File: src/rtl/sa_bf_pkg.sv
// Shared types and helpers for the synthetic-aperture channel feeder.
// FSM state encoding, channel-index width helper and the out-of-range sample value.
package sa_bf_pkg;

  typedef enum logic [2:0] {
    S_IDLE,
    S_START,
    S_ISSUE,
    S_DRAIN,
    S_CLOSE
  } fsm_state_t;

  // Channel index width; at least one bit so a 1-channel build still elaborates.
  function automatic int CH_W(input int num_channels);
    return (num_channels > 1) ? $clog2(num_channels) : 1;
  endfunction

  localparam logic [63:0] OOR_SAMPLE = '0;

endpackage

File: src/rtl/sa_channel_feeder_if.sv
// Bus bundle for sa_channel_feeder: run control, delay-table writes, sample memory and summer.
// Optional ch_mask input is present when SA_FEED_CH_MASK_EN is defined.
interface sa_channel_feeder_if #(
  parameter int DATA_WIDTH   = 16,
  parameter int NUM_CHANNELS = 4,
  parameter int ADDR_WIDTH   = 10,
  parameter int DELAY_WIDTH  = 10
) ();
  localparam int CW = sa_bf_pkg::CH_W(NUM_CHANNELS);

  logic                    start;
  logic [ADDR_WIDTH-1:0]   start_idx;
  logic [ADDR_WIDTH-1:0]   num_points;
  logic                    delay_we;
  logic [CW-1:0]           delay_ch;
  logic [DELAY_WIDTH-1:0]  delay_val;
  logic                    mem_rd_en;
  logic [CW-1:0]           mem_ch;
  logic [ADDR_WIDTH-1:0]   mem_addr;
  logic [DATA_WIDTH-1:0]   mem_rd_data;
  logic                    start_sum;
  logic                    sum_en;
  logic [DATA_WIDTH-1:0]   delayed_sample;
  logic                    done_channel;
  logic                    busy;
  logic                    done;
`ifdef SA_FEED_CH_MASK_EN
  logic [NUM_CHANNELS-1:0] ch_mask;
`endif

  modport slave (
`ifdef SA_FEED_CH_MASK_EN
    input  ch_mask,
`endif
    input  start, start_idx, num_points, delay_we, delay_ch, delay_val, mem_rd_data,
    output mem_rd_en, mem_ch, mem_addr, start_sum, sum_en, delayed_sample,
    output done_channel, busy, done
  );

  modport master (
`ifdef SA_FEED_CH_MASK_EN
    output ch_mask,
`endif
    output start, start_idx, num_points, delay_we, delay_ch, delay_val, mem_rd_data,
    input  mem_rd_en, mem_ch, mem_addr, start_sum, sum_en, delayed_sample,
    input  done_channel, busy, done
  );

endinterface

File: src/rtl/sa_delay_table.sv
// Per-channel delay register file: one write port, combinational read by channel index.
module sa_delay_table import sa_bf_pkg::*; #(
  parameter int NUM_CHANNELS = 4,
  parameter int DELAY_WIDTH  = 10
) (
  input  logic                              clk,
  input  logic                              reset,
  input  logic                              i_we,
  input  logic [CH_W(NUM_CHANNELS)-1:0]     i_wr_ch,
  input  logic [DELAY_WIDTH-1:0]            i_wr_val,
  input  logic [CH_W(NUM_CHANNELS)-1:0]     i_rd_ch,
  output logic [DELAY_WIDTH-1:0]            o_rd_val
);
  logic [DELAY_WIDTH-1:0] r_tab [NUM_CHANNELS];

  always_ff @(posedge clk) begin
    if (reset) begin
      for (int unsigned i = 0; i < NUM_CHANNELS; i++) r_tab[i] <= '0;
    end else if (i_we && (int'(i_wr_ch) < NUM_CHANNELS)) begin
      r_tab[i_wr_ch] <= i_wr_val;
    end
  end

  always_comb begin
    o_rd_val = '0;
    if (int'(i_rd_ch) < NUM_CHANNELS) o_rd_val = r_tab[i_rd_ch];
  end

endmodule

File: src/rtl/sa_channel_feeder.sv
// Sequencer feeding summ_sa: per point reads base+delay[ch] for every channel and frames the beats.
// Build option SA_FEED_CH_MASK_EN adds a per-run channel mask that forces zero beats.
module sa_channel_feeder import sa_bf_pkg::*; #(
  parameter int DATA_WIDTH   = 16,
  parameter int NUM_CHANNELS = 4,
  parameter int ADDR_WIDTH   = 10,
  parameter int DELAY_WIDTH  = 10
) (
  input logic               clk,
  input logic               reset,
  sa_channel_feeder_if.slave bus
);
  localparam int CW  = CH_W(NUM_CHANNELS);
  localparam int AW1 = ADDR_WIDTH + 1;
  localparam logic [CW-1:0]         LAST_CH = CW'(NUM_CHANNELS - 1);
  localparam logic [DATA_WIDTH-1:0] ZERO_SAMPLE = OOR_SAMPLE[DATA_WIDTH-1:0];

  fsm_state_t              r_state;
  logic [AW1-1:0]          r_base;
  logic [ADDR_WIDTH-1:0]   r_cnt;
  logic                    r_busy;
  logic                    r_done;
  logic                    r_start_sum;
  logic                    r_done_channel;
  logic                    r_mem_rd_en;
  logic [CW-1:0]           r_mem_ch;
  logic [ADDR_WIDTH-1:0]   r_mem_addr;
  logic                    r_ret_valid;
  logic                    r_ret_zero;
`ifdef SA_FEED_CH_MASK_EN
  logic [NUM_CHANNELS-1:0] r_mask;
`endif

  logic [CW-1:0]           w_next_ch;
  logic [DELAY_WIDTH-1:0]  w_delay;
  logic [AW1-1:0]          w_sum;
  logic                    w_in_range;
  logic                    w_issue_en;

  sa_delay_table #(
    .NUM_CHANNELS (NUM_CHANNELS),
    .DELAY_WIDTH  (DELAY_WIDTH)
  ) u_delay_table (
    .clk      (clk),
    .reset    (reset),
    .i_we     (bus.delay_we && !r_busy),
    .i_wr_ch  (bus.delay_ch),
    .i_wr_val (bus.delay_val),
    .i_rd_ch  (w_next_ch),
    .o_rd_val (w_delay)
  );

  // Address for the channel about to be issued; base past the memory end is never in range,
  // which also keeps the ADDR_WIDTH+1 bit sum from aliasing back into range.
  always_comb begin
    w_next_ch  = (r_state == S_ISSUE) ? r_mem_ch + CW'(1) : '0;
    w_sum      = r_base + AW1'(w_delay);
    w_in_range = !r_base[ADDR_WIDTH] && !w_sum[ADDR_WIDTH];
`ifdef SA_FEED_CH_MASK_EN
    w_issue_en = w_in_range && !r_mask[w_next_ch];
`else
    w_issue_en = w_in_range;
`endif
  end

  always_ff @(posedge clk) begin
    if (reset) begin
      r_state        <= S_IDLE;
      r_base         <= '0;
      r_cnt          <= '0;
      r_busy         <= 1'b0;
      r_done         <= 1'b0;
      r_start_sum    <= 1'b0;
      r_done_channel <= 1'b0;
      r_mem_rd_en    <= 1'b0;
      r_mem_ch       <= '0;
      r_mem_addr     <= '0;
      r_ret_valid    <= 1'b0;
      r_ret_zero     <= 1'b0;
`ifdef SA_FEED_CH_MASK_EN
      r_mask         <= '0;
`endif
    end else begin
      r_done         <= 1'b0;
      r_start_sum    <= 1'b0;
      r_done_channel <= 1'b0;
      r_mem_rd_en    <= 1'b0;
      r_ret_valid    <= 1'b0;
      r_ret_zero     <= 1'b0;
      case (r_state)
        S_IDLE: begin
          if (bus.start) begin
            if (bus.num_points != '0) begin
              r_base      <= AW1'(bus.start_idx);
              r_cnt       <= bus.num_points;
              r_busy      <= 1'b1;
              r_start_sum <= 1'b1;
              r_state     <= S_START;
`ifdef SA_FEED_CH_MASK_EN
              r_mask      <= bus.ch_mask;
`endif
            end else begin
              r_done <= 1'b1;
            end
          end
        end
        S_START, S_ISSUE: begin
          // The beat returned next cycle mirrors whether this cycle actually read memory.
          if (r_state == S_ISSUE) begin
            r_ret_valid <= 1'b1;
            r_ret_zero  <= !r_mem_rd_en;
          end
          if ((r_state == S_ISSUE) && (r_mem_ch == LAST_CH)) begin
            r_state <= S_DRAIN;
          end else begin
            r_state     <= S_ISSUE;
            r_mem_ch    <= w_next_ch;
            r_mem_rd_en <= w_issue_en;
            r_mem_addr  <= w_issue_en ? w_sum[ADDR_WIDTH-1:0] : '0;
          end
        end
        S_DRAIN: begin
          r_done_channel <= 1'b1;
          r_done         <= (r_cnt == ADDR_WIDTH'(1));
          r_state        <= S_CLOSE;
        end
        S_CLOSE: begin
          r_base <= r_base + AW1'(1);
          r_cnt  <= r_cnt - ADDR_WIDTH'(1);
          if (r_cnt == ADDR_WIDTH'(1)) begin
            r_busy  <= 1'b0;
            r_state <= S_IDLE;
          end else begin
            r_start_sum <= 1'b1;
            r_state     <= S_START;
          end
        end
        default: r_state <= S_IDLE;
      endcase
    end
  end

  assign bus.mem_rd_en      = r_mem_rd_en;
  assign bus.mem_ch         = r_mem_ch;
  assign bus.mem_addr       = r_mem_addr;
  assign bus.start_sum      = r_start_sum;
  assign bus.sum_en         = r_ret_valid;
  assign bus.delayed_sample = (r_ret_valid && !r_ret_zero) ? bus.mem_rd_data : ZERO_SAMPLE;
  assign bus.done_channel   = r_done_channel;
  assign bus.busy           = r_busy;
  assign bus.done           = r_done;

endmodule

File: src/flat_wrapper.sv
// flat-port wrapper written by rule: the top's interface ports become plain ports
module sa_channel_feeder_flat import sa_bf_pkg::*;
#(
  parameter int DATA_WIDTH   = 16,
  parameter int NUM_CHANNELS = 4,
  parameter int ADDR_WIDTH   = 10,
  parameter int DELAY_WIDTH  = 10
)
  (clk, reset, bus_start, bus_start_idx, bus_num_points, bus_delay_we, bus_delay_ch, bus_delay_val, bus_mem_rd_data, bus_mem_rd_en, bus_mem_ch, bus_mem_addr, bus_start_sum, bus_sum_en, bus_delayed_sample, bus_done_channel, bus_busy, bus_done);
  sa_channel_feeder_if #(.DATA_WIDTH(DATA_WIDTH), .NUM_CHANNELS(NUM_CHANNELS), .ADDR_WIDTH(ADDR_WIDTH), .DELAY_WIDTH(DELAY_WIDTH)) bus_i ();
  input logic clk;
  input logic reset;
  input wire logic [$bits(bus_i.start)-1:0] bus_start;
  input wire logic [$bits(bus_i.start_idx)-1:0] bus_start_idx;
  input wire logic [$bits(bus_i.num_points)-1:0] bus_num_points;
  input wire logic [$bits(bus_i.delay_we)-1:0] bus_delay_we;
  input wire logic [$bits(bus_i.delay_ch)-1:0] bus_delay_ch;
  input wire logic [$bits(bus_i.delay_val)-1:0] bus_delay_val;
  input wire logic [$bits(bus_i.mem_rd_data)-1:0] bus_mem_rd_data;
  output wire logic [$bits(bus_i.mem_rd_en)-1:0] bus_mem_rd_en;
  output wire logic [$bits(bus_i.mem_ch)-1:0] bus_mem_ch;
  output wire logic [$bits(bus_i.mem_addr)-1:0] bus_mem_addr;
  output wire logic [$bits(bus_i.start_sum)-1:0] bus_start_sum;
  output wire logic [$bits(bus_i.sum_en)-1:0] bus_sum_en;
  output wire logic [$bits(bus_i.delayed_sample)-1:0] bus_delayed_sample;
  output wire logic [$bits(bus_i.done_channel)-1:0] bus_done_channel;
  output wire logic [$bits(bus_i.busy)-1:0] bus_busy;
  output wire logic [$bits(bus_i.done)-1:0] bus_done;
  assign bus_i.start = bus_start;
  assign bus_i.start_idx = bus_start_idx;
  assign bus_i.num_points = bus_num_points;
  assign bus_i.delay_we = bus_delay_we;
  assign bus_i.delay_ch = bus_delay_ch;
  assign bus_i.delay_val = bus_delay_val;
  assign bus_i.mem_rd_data = bus_mem_rd_data;
  assign bus_mem_rd_en = bus_i.mem_rd_en;
  assign bus_mem_ch = bus_i.mem_ch;
  assign bus_mem_addr = bus_i.mem_addr;
  assign bus_start_sum = bus_i.start_sum;
  assign bus_sum_en = bus_i.sum_en;
  assign bus_delayed_sample = bus_i.delayed_sample;
  assign bus_done_channel = bus_i.done_channel;
  assign bus_busy = bus_i.busy;
  assign bus_done = bus_i.done;
  sa_channel_feeder #(.DATA_WIDTH(DATA_WIDTH), .NUM_CHANNELS(NUM_CHANNELS), .ADDR_WIDTH(ADDR_WIDTH), .DELAY_WIDTH(DELAY_WIDTH)) u_core (.clk(clk), .reset(reset), .bus(bus_i));
endmodule
File: config.mk
export PLATFORM = asap7
export DESIGN_NAME = sa_channel_feeder_flat
export DESIGN_NICKNAME = d
export VERILOG_FILES = /design/src/rtl/sa_bf_pkg.sv /design/src/rtl/sa_channel_feeder_if.sv /design/src/rtl/sa_delay_table.sv /design/src/rtl/sa_channel_feeder.sv /design/src/flat_wrapper.sv
export SDC_FILE = /design/constraint.sdc
export NUM_CORES = 1
export LEC_CHECK = 0
export BUFFER_PORTS_ARGS = -buffer_cell BUFx3_ASAP7_75t_R
export CORE_UTILIZATION = 35
export CORNER = BC
export DETAILED_ROUTE_END_ITERATION = 8
export GPL_TIMING_DRIVEN = 0
export HOLD_SLACK_MARGIN = 2.0
export PLACE_DENSITY = 0.52
export SLEW_MARGIN = 10
export SYNTH_ARGS = -nofsm -noshare
export SYNTH_HDL_FRONTEND = slang
export SYNTH_HIERARCHICAL = 1
export SYNTH_MINIMUM_KEEP_SIZE = 0
export SYNTH_SLANG_ARGS = --single-unit
File: constraint.sdc
# times in ps, capacitances in fF
create_clock -name clk -period 450 [get_ports clk]
set_input_delay 67.5 -clock clk [delete_from_list [all_inputs] [get_ports clk]]
set_output_delay 67.5 -clock clk [all_outputs]
set_load 1 [all_outputs]
### Yosys cells after proc, flatten, opt, wreduce, memory -nomap -nowiden

Memory sizes are Yosys's and may differ from the RTL's.
Cells that the tools add are included.

| storage, ports and cells | value |
|---|---|
| bits in registers | 43 |
| latch bits | 0 |
| bits in writable memories | 40 |
| bits in read-only memories | 0 |
| input port bits | 52 |
| output and inout bits | 34 |
| memories | 1 |

| operators by class | value |
|---|---|
| add/subtract/negate cells | 4 |
| multipliers | 0 |
| divide/modulo/power cells | 0 |
| $lt $le $gt $ge | 0 |
| equality and inequality tests | 9 |
| shift-type cells | 0 |
| multiplexer cells | 35 |
| bitwise gates (word level) | 3 |
| reductions and logical operators | 21 |

Memory list:

| memory | words | bits a word | rd ports | clocked after memory_dff | write ports | RTL line | source |
|---|---|---|---|---|---|---|---|
| u_core.u_delay_table.r_tab | 4 | 10 | 1 | 0 | 4 | sa_delay_table.sv:14 | `logic [DELAY_WIDTH-1:0] r_tab [NUM_CHANNELS];` |

Operators with widths:

| cell | count |
|---|---|
| 2-to-1 mux 10 bit | 4 |
| 2-to-1 mux 11 bit | 2 |
| one-hot mux 11 bit (2 select lines) | 1 |
| one-hot mux 10 bit (2 select lines) | 1 |
| 2-to-1 mux 1 bit | 18 |
| 2-to-1 mux 16 bit | 1 |
| one-hot mux 3 bit (4 select lines) | 1 |
| adder 11 x 1 -> 11 bit, second input constant | 1 |
| adder 11 x 10 -> 11 bit | 1 |
| == test 10 x 1 -> 1 bit, second input constant | 1 |
| nonzero test 10 bit | 1 |
| OR reduction 10 bit | 1 |
| subtractor 10 x 1 -> 10 bit, second input constant | 1 |
| == test 3 x 2 -> 1 bit, second input constant | 2 |
| 2-to-1 mux 3 bit | 2 |
| one-hot mux 1 bit (2 select lines) | 3 |
| OR reduction 3 bit | 2 |
| logical NOT 1 bit | 5 |
| logical AND 1 bit | 4 |
| 2-to-1 mux 2 bit | 2 |
| != test 2 x 1 -> 1 bit, second input constant | 2 |
| AND reduction 2 bit | 2 |
| AND reduction 4 bit | 1 |
| OR reduction 2 bit | 2 |
| 9 further kinds | 11 |

### Longest topological paths before layout

Gate-level depths: netlist (run 1).

| logic depth | value |
|---|---|
| depth in word-level cells | 7 |
| gate-level depth with buffers | 17 |
| gate-level depth less buffers | 15 |

### Modules after synthesis

Netlist (run 1), hierarchy kept.

By module, submodules not included:

| module | times used | cells each | area each (µm²) |
|---|---|---|---|
| sa_channel_feeder | 1 | 355 | 42.676 |
| sa_delay_table | 1 | 277 | 32.980 |

### Least setup slack after synthesis (run 1)

OpenSTA, ideal clock, no wires.

| timing | value |
|---|---|
| kind | reg-to-reg |
| from | register u_core.r_state[2] |
| to | register u_core.r_mem_addr[0], in the netlist u_core/bus.mem_addr[0] |
| setup time | 15.4 ps |
| arrival | 340.3 ps |
| path slack | 94.3 ps |
| cell stages (with the launch flop) | 17 |
| path buffers | 2 |
| clock period less this slack | 355.7 ps |
| path through | DFFHQNx1 BUFx2 NAND2x1 NOR2x1 AND2x2 BUFx2 OA211x2 AO21x1 AND2x2 FAx1 INVx1 MAJx2 MAJx2 AO21x1 AO21x1 INVx2 AO32x1 |

| between the ends | value |
|---|---|
| cells in the longest elaborated chain, start to end | 7 |
| elaborated cells on any way between the ends | 12 |
| those cells by class | 1 x add/sub; 2 x eq/ne; 2 x mux; 1 x bitwise; 5 x reduce/logical; 1 x memory |

Ends and longest elaborated chain:

| what | RTL line | source |
|---|---|---|
| start: declaration | sa_channel_feeder.sv:18 | `fsm_state_t r_state;` |
| start signal: assignment | sa_channel_feeder.sv:68 | `r_state <= S_IDLE;` |
| start signal: assignment | sa_channel_feeder.sv:98 | `r_state <= S_START;` |
| start signal: assignment | sa_channel_feeder.sv:114 | `r_state <= S_DRAIN;` |
| == test 3 x 2 -> 1 bit (*) | sa_channel_feeder.sv:56 | `w_next_ch = (r_state == S_ISSUE) ? r_mem_ch + CW'(1) : '0;` |
| 2-to-1 mux 2 bit (*) | sa_channel_feeder.sv:56 |  |
| named net u_core.w_next_ch[1] | sa_channel_feeder.sv:34 | `logic [CW-1:0] w_next_ch;` |
| memory read (4 x 10 bit) (*) | n/a |  |
| named net u_core.w_delay[0] | sa_channel_feeder.sv:35 | `logic [DELAY_WIDTH-1:0] w_delay;` |
| adder 11 x 10 -> 11 bit (*) | sa_channel_feeder.sv:57 | `w_sum = r_base + AW1'(w_delay);` |
| logical NOT 1 bit | sa_channel_feeder.sv:58 | `w_in_range = !r_base[ADDR_WIDTH] && !w_sum[ADDR_WIDTH];` |
| logical AND 1 bit | sa_channel_feeder.sv:58 |  |
| 2-to-1 mux 10 bit (*) | sa_channel_feeder.sv:119 | `r_mem_addr <= w_issue_en ? w_sum[ADDR_WIDTH-1:0] : '0;` |
| end signal: assignment | sa_channel_feeder.sv:119 |  |
| end: declaration | sa_channel_feeder.sv:27 | `logic [ADDR_WIDTH-1:0] r_mem_addr;` |

The timed path passes the listed nets; every way through them passes the cells marked *.
A chain may end at the register's enable or synchronous reset.

### Final worst setup path (run 1)

Same ends and word-level chain as after synthesis.

==> results of run 1 <==
[cells in the final DEF, fill, tap and decap left out, types with 3 or more instances in the layout]
| master | instances |
|---|---|
| MAJx2 | 5 |
| OR4x1 | 17 |
| DFFHQNx1 | 83 |
| AOI21x1 | 7 |
| OAI21x1 | 28 |
| OR3x1 | 10 |
| INVx1 | 95 |
| OAI22x1 | 5 |
| AO21x1 | 48 |
| BUFx4 | 9 |
| XNOR2x1 | 3 |
| OR2x2 | 27 |
| AO221x1 | 8 |
| BUFx3 | 98 |
| BUFx24 | 4 |
| INVx2 | 6 |
| OA211x2 | 17 |
| AND5x1 | 13 |
| AO22x1 | 12 |
| AOI211x1 | 3 |
| OR5x1 | 11 |
| NOR2x1 | 37 |
| AO32x1 | 15 |
| NAND2x1 | 19 |
| BUFx2 | 25 |
| OA21x2 | 9 |
| XNOR2x2 | 10 |
| XOR2x2 | 5 |
| AO21x2 | 20 |
| BUFx6f | 5 |
| AND2x2 | 19 |
| AND3x1 | 41 |
[cell usage after synthesis, types with 15 or more instances]
| master | number | share of area [%] |
|---|---|---|
| AND2x2 | 19 | 2.2 |
| AND3x1 | 41 | 4.7 |
| AO21x1 | 48 | 5.6 |
| AO21x2 | 20 | 2.7 |
| AO32x1 | 15 | 2.3 |
| BUFx2 | 25 | 2.4 |
| DFFHQNx1 | 83 | 32 |
| INVx1 | 95 | 5.5 |
| NAND2x1 | 19 | 2.2 |
| NOR2x1 | 37 | 4.3 |
| OA211x2 | 17 | 2.6 |
| OAI21x1 | 28 | 4.3 |
| OR2x2 | 27 | 3.1 |
| OR4x1 | 17 | 2.3 |
[flip-flops by register name, summed over array words and instances (netlist names)]
register	count
u_core/bus.done_channel	1
u_core/bus.mem_ch	2
u_core/bus.busy	1
u_core/bus.start_sum	1
u_core/r_base	11
u_core/bus.mem_rd_en	1
u_core/r_ret_zero	1
u_core/bus.mem_addr	10
u_core/bus.sum_en	1
u_core/r_cnt	10
u_core/u_delay_table/r_tab	40
u_core/bus.done	1
u_core/r_state	3
[how the worst max path moves through the flow]
stage,slack [ps],cells past startpoint,start,end
2_1_floorplan,94,16,u_core/r_state[2],u_core/bus.mem_addr[0]
3_3_place_gp,65,16,u_core/r_state[2],u_core/bus.mem_addr[5]
3_5_place_dp,64,16,u_core/r_state[2],u_core/bus.mem_addr[2]
4_1_cts,65,16,u_core/r_state[2],u_core/bus.mem_addr[2]
5_1_grt,47,16,u_core/r_state[2],u_core/bus.mem_addr[6]
6_report,64,16,u_core/r_state[2],u_core/bus.mem_addr[0]
[area by class of cell]
class                           count  area share [%]
Tap cell                          108           3.525
Sequential cell                    83           27.09
Clock buffer                       15           3.378
Inverter                          101           5.043
Timing Repair Buffer               85           8.324
Buffer                             44           4.260
Multi-Input combinational cell    404           48.29
Clock inverter                      1         0.08161
[power by group]
group	leakage, nW	switching, mW	internal, mW
clock network	2.88	0.107	0.187
registers	13.6	0.0237	0.314
logic	42.8	0.122	0.122
[critical path, delay by kind of cell, from the launching register on]
family	cells	cell delay, ps
simple gates	4	85
buf+inv	4	74
flops	1	36
compound gates	5	112
fa+ha+maj	3	64
[logic make-up after synthesis]
group,synth area share (%)
fa+ha+maj,1.137
xor+xnor,3.874
flops,31.99
simple gates,24.84
buf+inv,10.98
compound gates,27.17
[metal layers]
layer / GRT usage (%) / share of wire [%] / vias up
M1: - / - / 2380
M2: 17.29 / 42 / 3131
M3: 15.74 / 48 / 281
M4: 2.010 / 7.5 / 40
M5: 2.068 / 2.5 / 0
M6: 0 / 0 / 0
M7: 0 / 0 / -
==> run metrics, run 1 <==
Hold Path End u_core/r_ret_zero; worst setup path category flop to flop; Vias 5,832; Startpoint Class flop; number of core rows 54; Post-Syn Area approximately 76 um^2; Placed Cells about 830; hold depth 1; Layout Utilization between 40% and 50%; core footprint 213.4 um^2; pwr/cell area between 9000 and 10,000 nW/um^2; slew margin rel. between 80 and 90%; Final Hold Viols 0; M4 WL about 130 um; total power ~0.88 mW; DR pass1 iterations 4; sequential share of the synthesized area between 30% and 40%; Reg area about 24 um^2; CP most frequent cell AO21x1; Placed Instance Area 86.24 um^2; clk slew on worst S/H paths just over 20 ps; Port Buffers 85; Mean Syn Cell Area roughly 0.12 um^2; die height 16.70 um; Gate Count Post-Synth 632; wl on M2 about 740 um; number of buffers created by CTS 9; CTS Hold Bufs 0; Synthesis Warnings 34; first-pass GRT wire length approximately 2800 um; setup TNS 0 ps; largest stage delay on the critical path around 36 ps; Final Max Slew Viols 0; Hold Path Origin u_core/bus.mem_rd_en; Tmin final between 300 and 400 ps; total routed wirelength ~1800 um; Worst R2R End u_core/bus.mem_addr[0]; M3 WL between 800 and 900 um; vias in the first global route 5,467; Synth-to-Final Area Change 18.08%; Slowest-stage cell, CP DFFHQNx1; die area around 280 um^2; Post-CTS Setup Bufs 0; Fillers between 1,000 and 1,500; CP Data Arrival Time ~430 ps; Cell Count, Final, Fillers Out between 800 and 900; max-cap viol count 0; status finished, final reports clean; largest net degree at the start of global routing 15; worst-path fanout max 10; Clock Path Buffers 2; DP Wirelength 1407 um; slack of the critical path 63.75 ps; DRC 0; Top FF cell, synth DFFHQNx1; Setup Skew 2.726 ps; Multi-input gate area between 40 and 50 um^2; CTS Sinks between 80 and 90; measured slew at the worst slew-check pin roughly 60 ps; fmax between 2000 and 3000 MHz; #FFs+latches synth slightly above 80; r2r setup slk 64 ps; cell area after layout approximately 90 um^2; Crit. End Element flop; WHS about 36 ps; RSZ-0062 raised after global routing false; setup violators final 0; Distinct cells, synth 43; die span in x 16.70 um; gr usage total 7.654%; Initial Util 35.46%; leakage 59.21 nW; IO Count 86; gp weighted congestion ~0.58; post_cts resized 0; async set-reset flop share out of synthesis 0%; Ant. Diodes 0; GRT overflow 0; FF-to-FF Start u_core/r_state[2]; Final Cycle Share about 86%; HP Class flop to flop; Clock Latency Late Sink around 48 ps; DRT antenna net count 0; mean number of vias per cell roughly 6.9; share of cells above drive strength 1 36.97%; H-Tree Depth 3; Wirelength per Cell approximately 2.1 um; initial drt markers between 90 and 100; root buf cell BUFx4; worst ir drop on vdd approximately 0.0026 V; worst reg2reg path depth 16; Mapped Nets 685; nets around 780; CTS tree done; worst path cell trace BUFx2 -> NAND2x1 -> NOR2x1 -> AND2x2 -> BUFx2 -> OA211x2 -> AO21x1 -> AND2x2 -> FAx1 -> INVx1 -> MAJx2 -> MAJx2 -> AO21x1 -> AO21x1 -> INVx2 -> AO32x1; Place WS 63.55 ps; Data required, critical path between 400 and 500 ps
Power figures use the tool's default switching activity.
==> inputs of run 2 (changes only) <==
- RECOVER_POWER: default -> 100
==> run metrics, run 2 (synthesized netlist as in run 1, its figures left out) <==
Most flops, register u_core/u_delay_table/r_tab; setup violators final 0 (unchanged); Crit. End Element flop; setup TNS 0 ps (unchanged); Fillers 1,124 (+2.3%); gr usage total 7.654% (unchanged); commonest non-fill, non-tap cell in the layout INVx1; root buf cell BUFx4; die height 16.70 um (unchanged); Placed Cells 825 (unchanged); worst-path fanout max 10 (unchanged); DP Wirelength 1407 um (unchanged); Wirelength per Cell 2.111 um (+0.28%); Synth-to-Final Area Change 17.04%; CTS Sinks 83 (unchanged); worst setup path category flop to flop; total routed wirelength 1775 um (+0.28%); Ant. Diodes 0 (unchanged); top flop regs u_core/u_delay_table/r_tab x40, u_core/r_base x11; DRC 0 (unchanged); measured slew at the worst slew-check pin 66.38 ps (+6.022 ps); FF-to-FF Start u_core/r_state[2]; max FFs per register 40 (unchanged); commonest non-fill, non-tap cells in the layout INVx1 (97), DFFHQNx1 (83), BUFx2 (67); status finished, final reports clean; H-Tree Depth 3 (unchanged); Post-CTS Setup Bufs 0 (unchanged); CTS Hold Bufs 0 (unchanged); core footprint 213.4 um^2 (unchanged); fmax 2536 MHz (-2.0%); number of core rows 54 (unchanged); share of cells above drive strength 1 36.56% (-0.41 points); Data required, critical path 491 ps (about the same); pwr/cell area 9830 nW/um^2 (+0.23%); HP Class flop to flop; CTS tree done; Setup Skew 2.745 ps (+0.01893 ps); Tmin final 394.3 ps (+8.043 ps); number of buffers created by CTS 9 (unchanged); crit path capture u_core/bus.mem_addr[0]; Clock Latency Late Sink 48 ps (about the same); max-cap viol count 0 (unchanged); DR pass1 iterations 4 (unchanged); Port Buffers 85 (unchanged); Worst R2R End u_core/bus.mem_addr[0]; Multi-input gate area 43.08 um^2 (-0.14%); nets 781 (unchanged); vias in the first global route 5,467 (unchanged); GRT overflow 0 (unchanged); Final Cycle Share 87.62% (+1.8 points); post_cts resized 0 (unchanged); gp weighted congestion 0.5794 (unchanged); slew margin rel. 79.26% (-1.9 points); Initial Util 35.46% (unchanged); Vias 5,864 (+0.55%); initial drt markers 112 (+14%); worst ir drop on vdd 0.002546 V (-0.88%); die span in x 16.70 um (unchanged); Final Hold Viols 0 (unchanged); RSZ-0062 raised after global routing false; largest net degree at the start of global routing 15 (unchanged); mean number of vias per cell 6.973 (+0.55%); CP Data Arrival Time 435 ps (+8 ps); clk slew on worst S/H paths 21 ps (about the same); worst reg2reg path depth 16 (unchanged); first-pass GRT wire length 2758 um (unchanged); Cell Count, Final, Fillers Out 841 (unchanged); critical path launch point u_core/r_state[2]; Final Max Slew Viols 0 (unchanged); Reg area 24.20 um^2 (unchanged); IO Count 86 (unchanged); Clock Path Buffers 2 (unchanged); die area 279.0 um^2 (unchanged); r2r setup slk 56 ps (-8 ps); leakage 57.57 nW (-2.8%); Startpoint Class flop; DRT antenna net count 0 (unchanged)
## run 2: cell count changes in the layout (fill, tap and decap cells not counted)
cell,previous run,this run
NAND2x2,1,0
BUFx4f,2,1
BUFx6f,5,4
BUFx2,25,67
BUFx3,98,58
NAND2x1,19,20
INVx2,6,4
INVx1,95,97
## run 2: where the power goes
group | total, mW | internal (mW) | switching, mW | leakage (nW)
Sequential | 0.338 | 0.314 | 0.0236 | 13.6
Clock | 0.294 | 0.187 | 0.107 | 2.88
Combinational | 0.239 | 0.117 | 0.121 | 41.1
Total | 0.870 | 0.618 | 0.252 | 57.6
## run 2: how the worst min path moves through the flow
stage | start | to | slack (ps) | cells after the start
after floorplan | u_core/bus.mem_addr[1] | u_core/bus.mem_addr[1] | 34 | 1
after detailed placement | u_core/bus.mem_rd_en | u_core/r_ret_zero | 37 | 1
after global routing | bus_num_points[3] | u_core/r_cnt[3] | 35 | 3
after CTS | bus_num_points[3] | u_core/r_cnt[3] | 35 | 3
after global placement | u_core/bus.mem_addr[1] | u_core/bus.mem_addr[1] | 35 | 1
final | u_core/bus.mem_rd_en | u_core/r_ret_zero | 36 | 1
## run 2: per-layer routing
| layer | vias to the layer above | track usage [%] | routed length [um] |
|---|---|---|---|
| M4 | 41 | 2.010 | 117 |
| M1 | 2380 | - | - |
| M5 | 0 | 2.068 | 44 |
| M7 | - | 0 | 0 |
| M3 | 263 | 15.74 | 854 |
| M2 | 3180 | 17.29 | 757 |
| M6 | 0 | 0 | 0 |
## run 2: worst max-delay path, stage by stage (launching register included)
cell and delay [ps]:
DFFHQNx1 36, BUFx2 23, NAND2x1 21, NOR2x1 20, AND2x2 25, BUFx2 24
OA211x2 26, AO21x1 21, AND2x2 18, FAx1 21, INVx1 11, MAJx2 21
MAJx2 22, AO21x1 21, AO21x1 21, INVx1 23, AO32x1 25
## run 2: area by class of cell
type,count,area share [%]
sequential,83,27.33
inverter,101,5.055
clock inverter,1,0.08233
timing repair buffer,85,7.838
multi-input combinational,404,48.66
tap,108,3.557
buffer,44,4.067
clock buffer,15,3.409
## run 2: metrics by stage
| stage | utilization (%) | worst slack [ps] | hold WS (ps) | instance area [um^2] | power [mW] |
|---|---|---|---|---|---|
| finish | 41.50 | 55.70 | 36.41 | 88.54 | 0.8704 |
| global route | 41.50 | 37.38 | 34.72 | 88.54 | 0.8919 |
| CTS | 41.87 | 64.94 | 34.65 | 89.33 | 0.8790 |
| floorplan | - | 94.27 | 34.36 | 75.66 | 0.5380 |
| detailed placement | 40.42 | 63.55 | 36.50 | 86.24 | 0.5935 |
| global placement | 40.42 | 65.44 | 35.23 | 86.24 | 0.5920 |
==> inputs of run 3 (changes only) <==
- BUFFER_PORTS_ARGS: -buffer_cell BUFx3_ASAP7_75t_R -> -buffer_cell BUFx2_ASAP7_75t_R
==> run metrics, run 3 (synthesized netlist as in run 1, its figures left out) <==
Final Max Slew Viols 0 (unchanged); setup violators final 0 (unchanged); Post-CTS Setup Bufs 0 (unchanged); Reg area 24.20 um^2 (unchanged); die height 16.70 um (unchanged); CTS Sinks 83 (unchanged); vias in the first global route 5,509 (+0.77%); clk slew on worst S/H paths 21 ps (about the same); setup TNS 0 ps (unchanged); fmax 2549 MHz (+0.51%); top flop regs u_core/u_delay_table/r_tab x40, u_core/r_base x11; Tmin final 392.3 ps (-2.011 ps); Final Cycle Share 87.17% (-0.45 points); IO Count 86 (unchanged); Final Hold Viols 0 (unchanged); number of core rows 54 (unchanged); nets 781 (unchanged); core footprint 213.4 um^2 (unchanged); die span in x 16.70 um (unchanged); die area 279.0 um^2 (unchanged); worst-path fanout max 10 (unchanged); total routed wirelength 1766 um (-0.51%); total power 0.7723 mW (-11%); DP Wirelength 1395 um (-0.85%); gr usage total 7.621% (-0.033 points); DRT antenna net count 0 (unchanged); Ant. Diodes 0 (unchanged); DR pass1 iterations 4 (unchanged); root buf cell BUFx4; worst setup path category flop to flop; mean number of vias per cell 6.878 (-1.4%); commonest non-fill, non-tap cells in the layout BUFx2 (118), INVx1 (97), DFFHQNx1 (83); leakage 55.14 nW (-4.2%); slew margin rel. 79.62% (+0.36 points); HP Class flop to flop; r2r setup slk 58 ps (+2 ps); max FFs per register 40 (unchanged); CP Data Arrival Time 434 ps (about the same); pwr/cell area 8894 nW/um^2 (-9.5%); Setup Skew 3.434 ps (+0.6892 ps); Place WS 64.91 ps (+1.353 ps); Clock Latency Late Sink 49 ps (about the same); initial drt markers 109 (-2.7%); Startpoint Class flop; Initial Util 35.46% (unchanged); first-pass GRT wire length 2765 um (+0.25%); Crit. End Element flop; Synth-to-Final Area Change 14.76%; gp weighted congestion 0.5727 (-1.2%); Multi-input gate area 43.08 um^2 (unchanged); share of cells above drive strength 1 36.56% (unchanged); Most flops, register u_core/u_delay_table/r_tab; Port Buffers 85 (unchanged); max-cap viol count 0 (unchanged); GRT overflow 0 (unchanged); slack of the critical path 57.72 ps (+2.011 ps); Clock Path Buffers 2 (unchanged); status finished, final reports clean; CTS tree done; critical path launch point u_core/r_state[2]; post_cts resized 0 (unchanged); FF-to-FF Start u_core/r_state[2]; number of buffers created by CTS 9 (unchanged); Vias 5,784 (-1.4%); Wirelength per Cell 2.100 um (-0.51%); RSZ-0062 raised after global routing false; largest net degree at the start of global routing 16 (+1); DRC 0 (unchanged); CTS Hold Bufs 0 (unchanged); Hold Path Origin u_core/bus.mem_addr[1]; worst ir drop on vdd 0.002099 V (-18%); commonest non-fill, non-tap cell in the layout BUFx2; measured slew at the worst slew-check pin 65.23 ps (-1.153 ps); Data required, critical path 491 ps (about the same); H-Tree Depth 3 (unchanged); Fillers 1,101 (-2.0%)
-- run 3: final cells by class --
class                           instances  share of cell area, %
Clock buffer                           11                  1.595
Buffer                                 44                  4.148
Clock inverter                          5                 0.8396
Tap cell                              108                  3.627
Multi-Input combinational cell        404                  49.62
Timing Repair Buffer                   85                  7.137
Sequential cell                        83                  27.88
Inverter                              101                  5.155
-- run 3: path summary, 6_finish.rpt --
path	end	depth (start not counted)
max	u_core/bus.mem_addr[2]	16
min	u_core/bus.mem_addr[1]	1
max reg2reg	u_core/bus.mem_addr[2]	16
min reg2reg	u_core/bus.mem_addr[1]	1
-- run 3: routing by layer --
metal	GRT usage, %	vias up	share of wire [%]	routed length, um
M7	0	-	0	0
M1	-	2380	-	-
M4	2.234	30	7.0	124
M5	1.504	0	1.6	29
M3	15.22	264	49	857
M6	0	0	0	0
M2	18.01	3110	43	755
-- run 3: worst max-delay path, cell delays in order, from the launching register on --
cell and delay, ps:
DFFHQNx1 36, BUFx2 23, NAND2x1 21, NOR2x1 19, AND2x2 25, BUFx2 24
OA211x2 26, AO21x1 21, AND2x2 18, FAx1 21, INVx1 11, MAJx2 21
MAJx2 22, AO21x1 20, AO21x1 20, INVx1 23, AO32x1 26
-- run 3: metrics by stage --
| step | instances | instance area, um^2 | hold WS (ps) | utilization [%] |
|---|---|---|---|---|
| 2_1_floorplan | 632 | 75.66 | 34.36 | - |
| 3_3_place_gp | 825 | 85.00 | 35.32 | 39.84 |
| 3_5_place_dp | 825 | 85.00 | 35.77 | 39.84 |
| 4_1_cts | 841 | 87.12 | 35.76 | 40.83 |
| 5_1_grt | 841 | 86.82 | 34.47 | 40.69 |
| 6_report | 841 | 86.82 | 35.35 | 40.69 |
-- run 3: report_power, final --
part	internal [mW]	switching (mW)
registers	0.314	0.0235
logic	0.114	0.121
clock network	0.0873	0.113
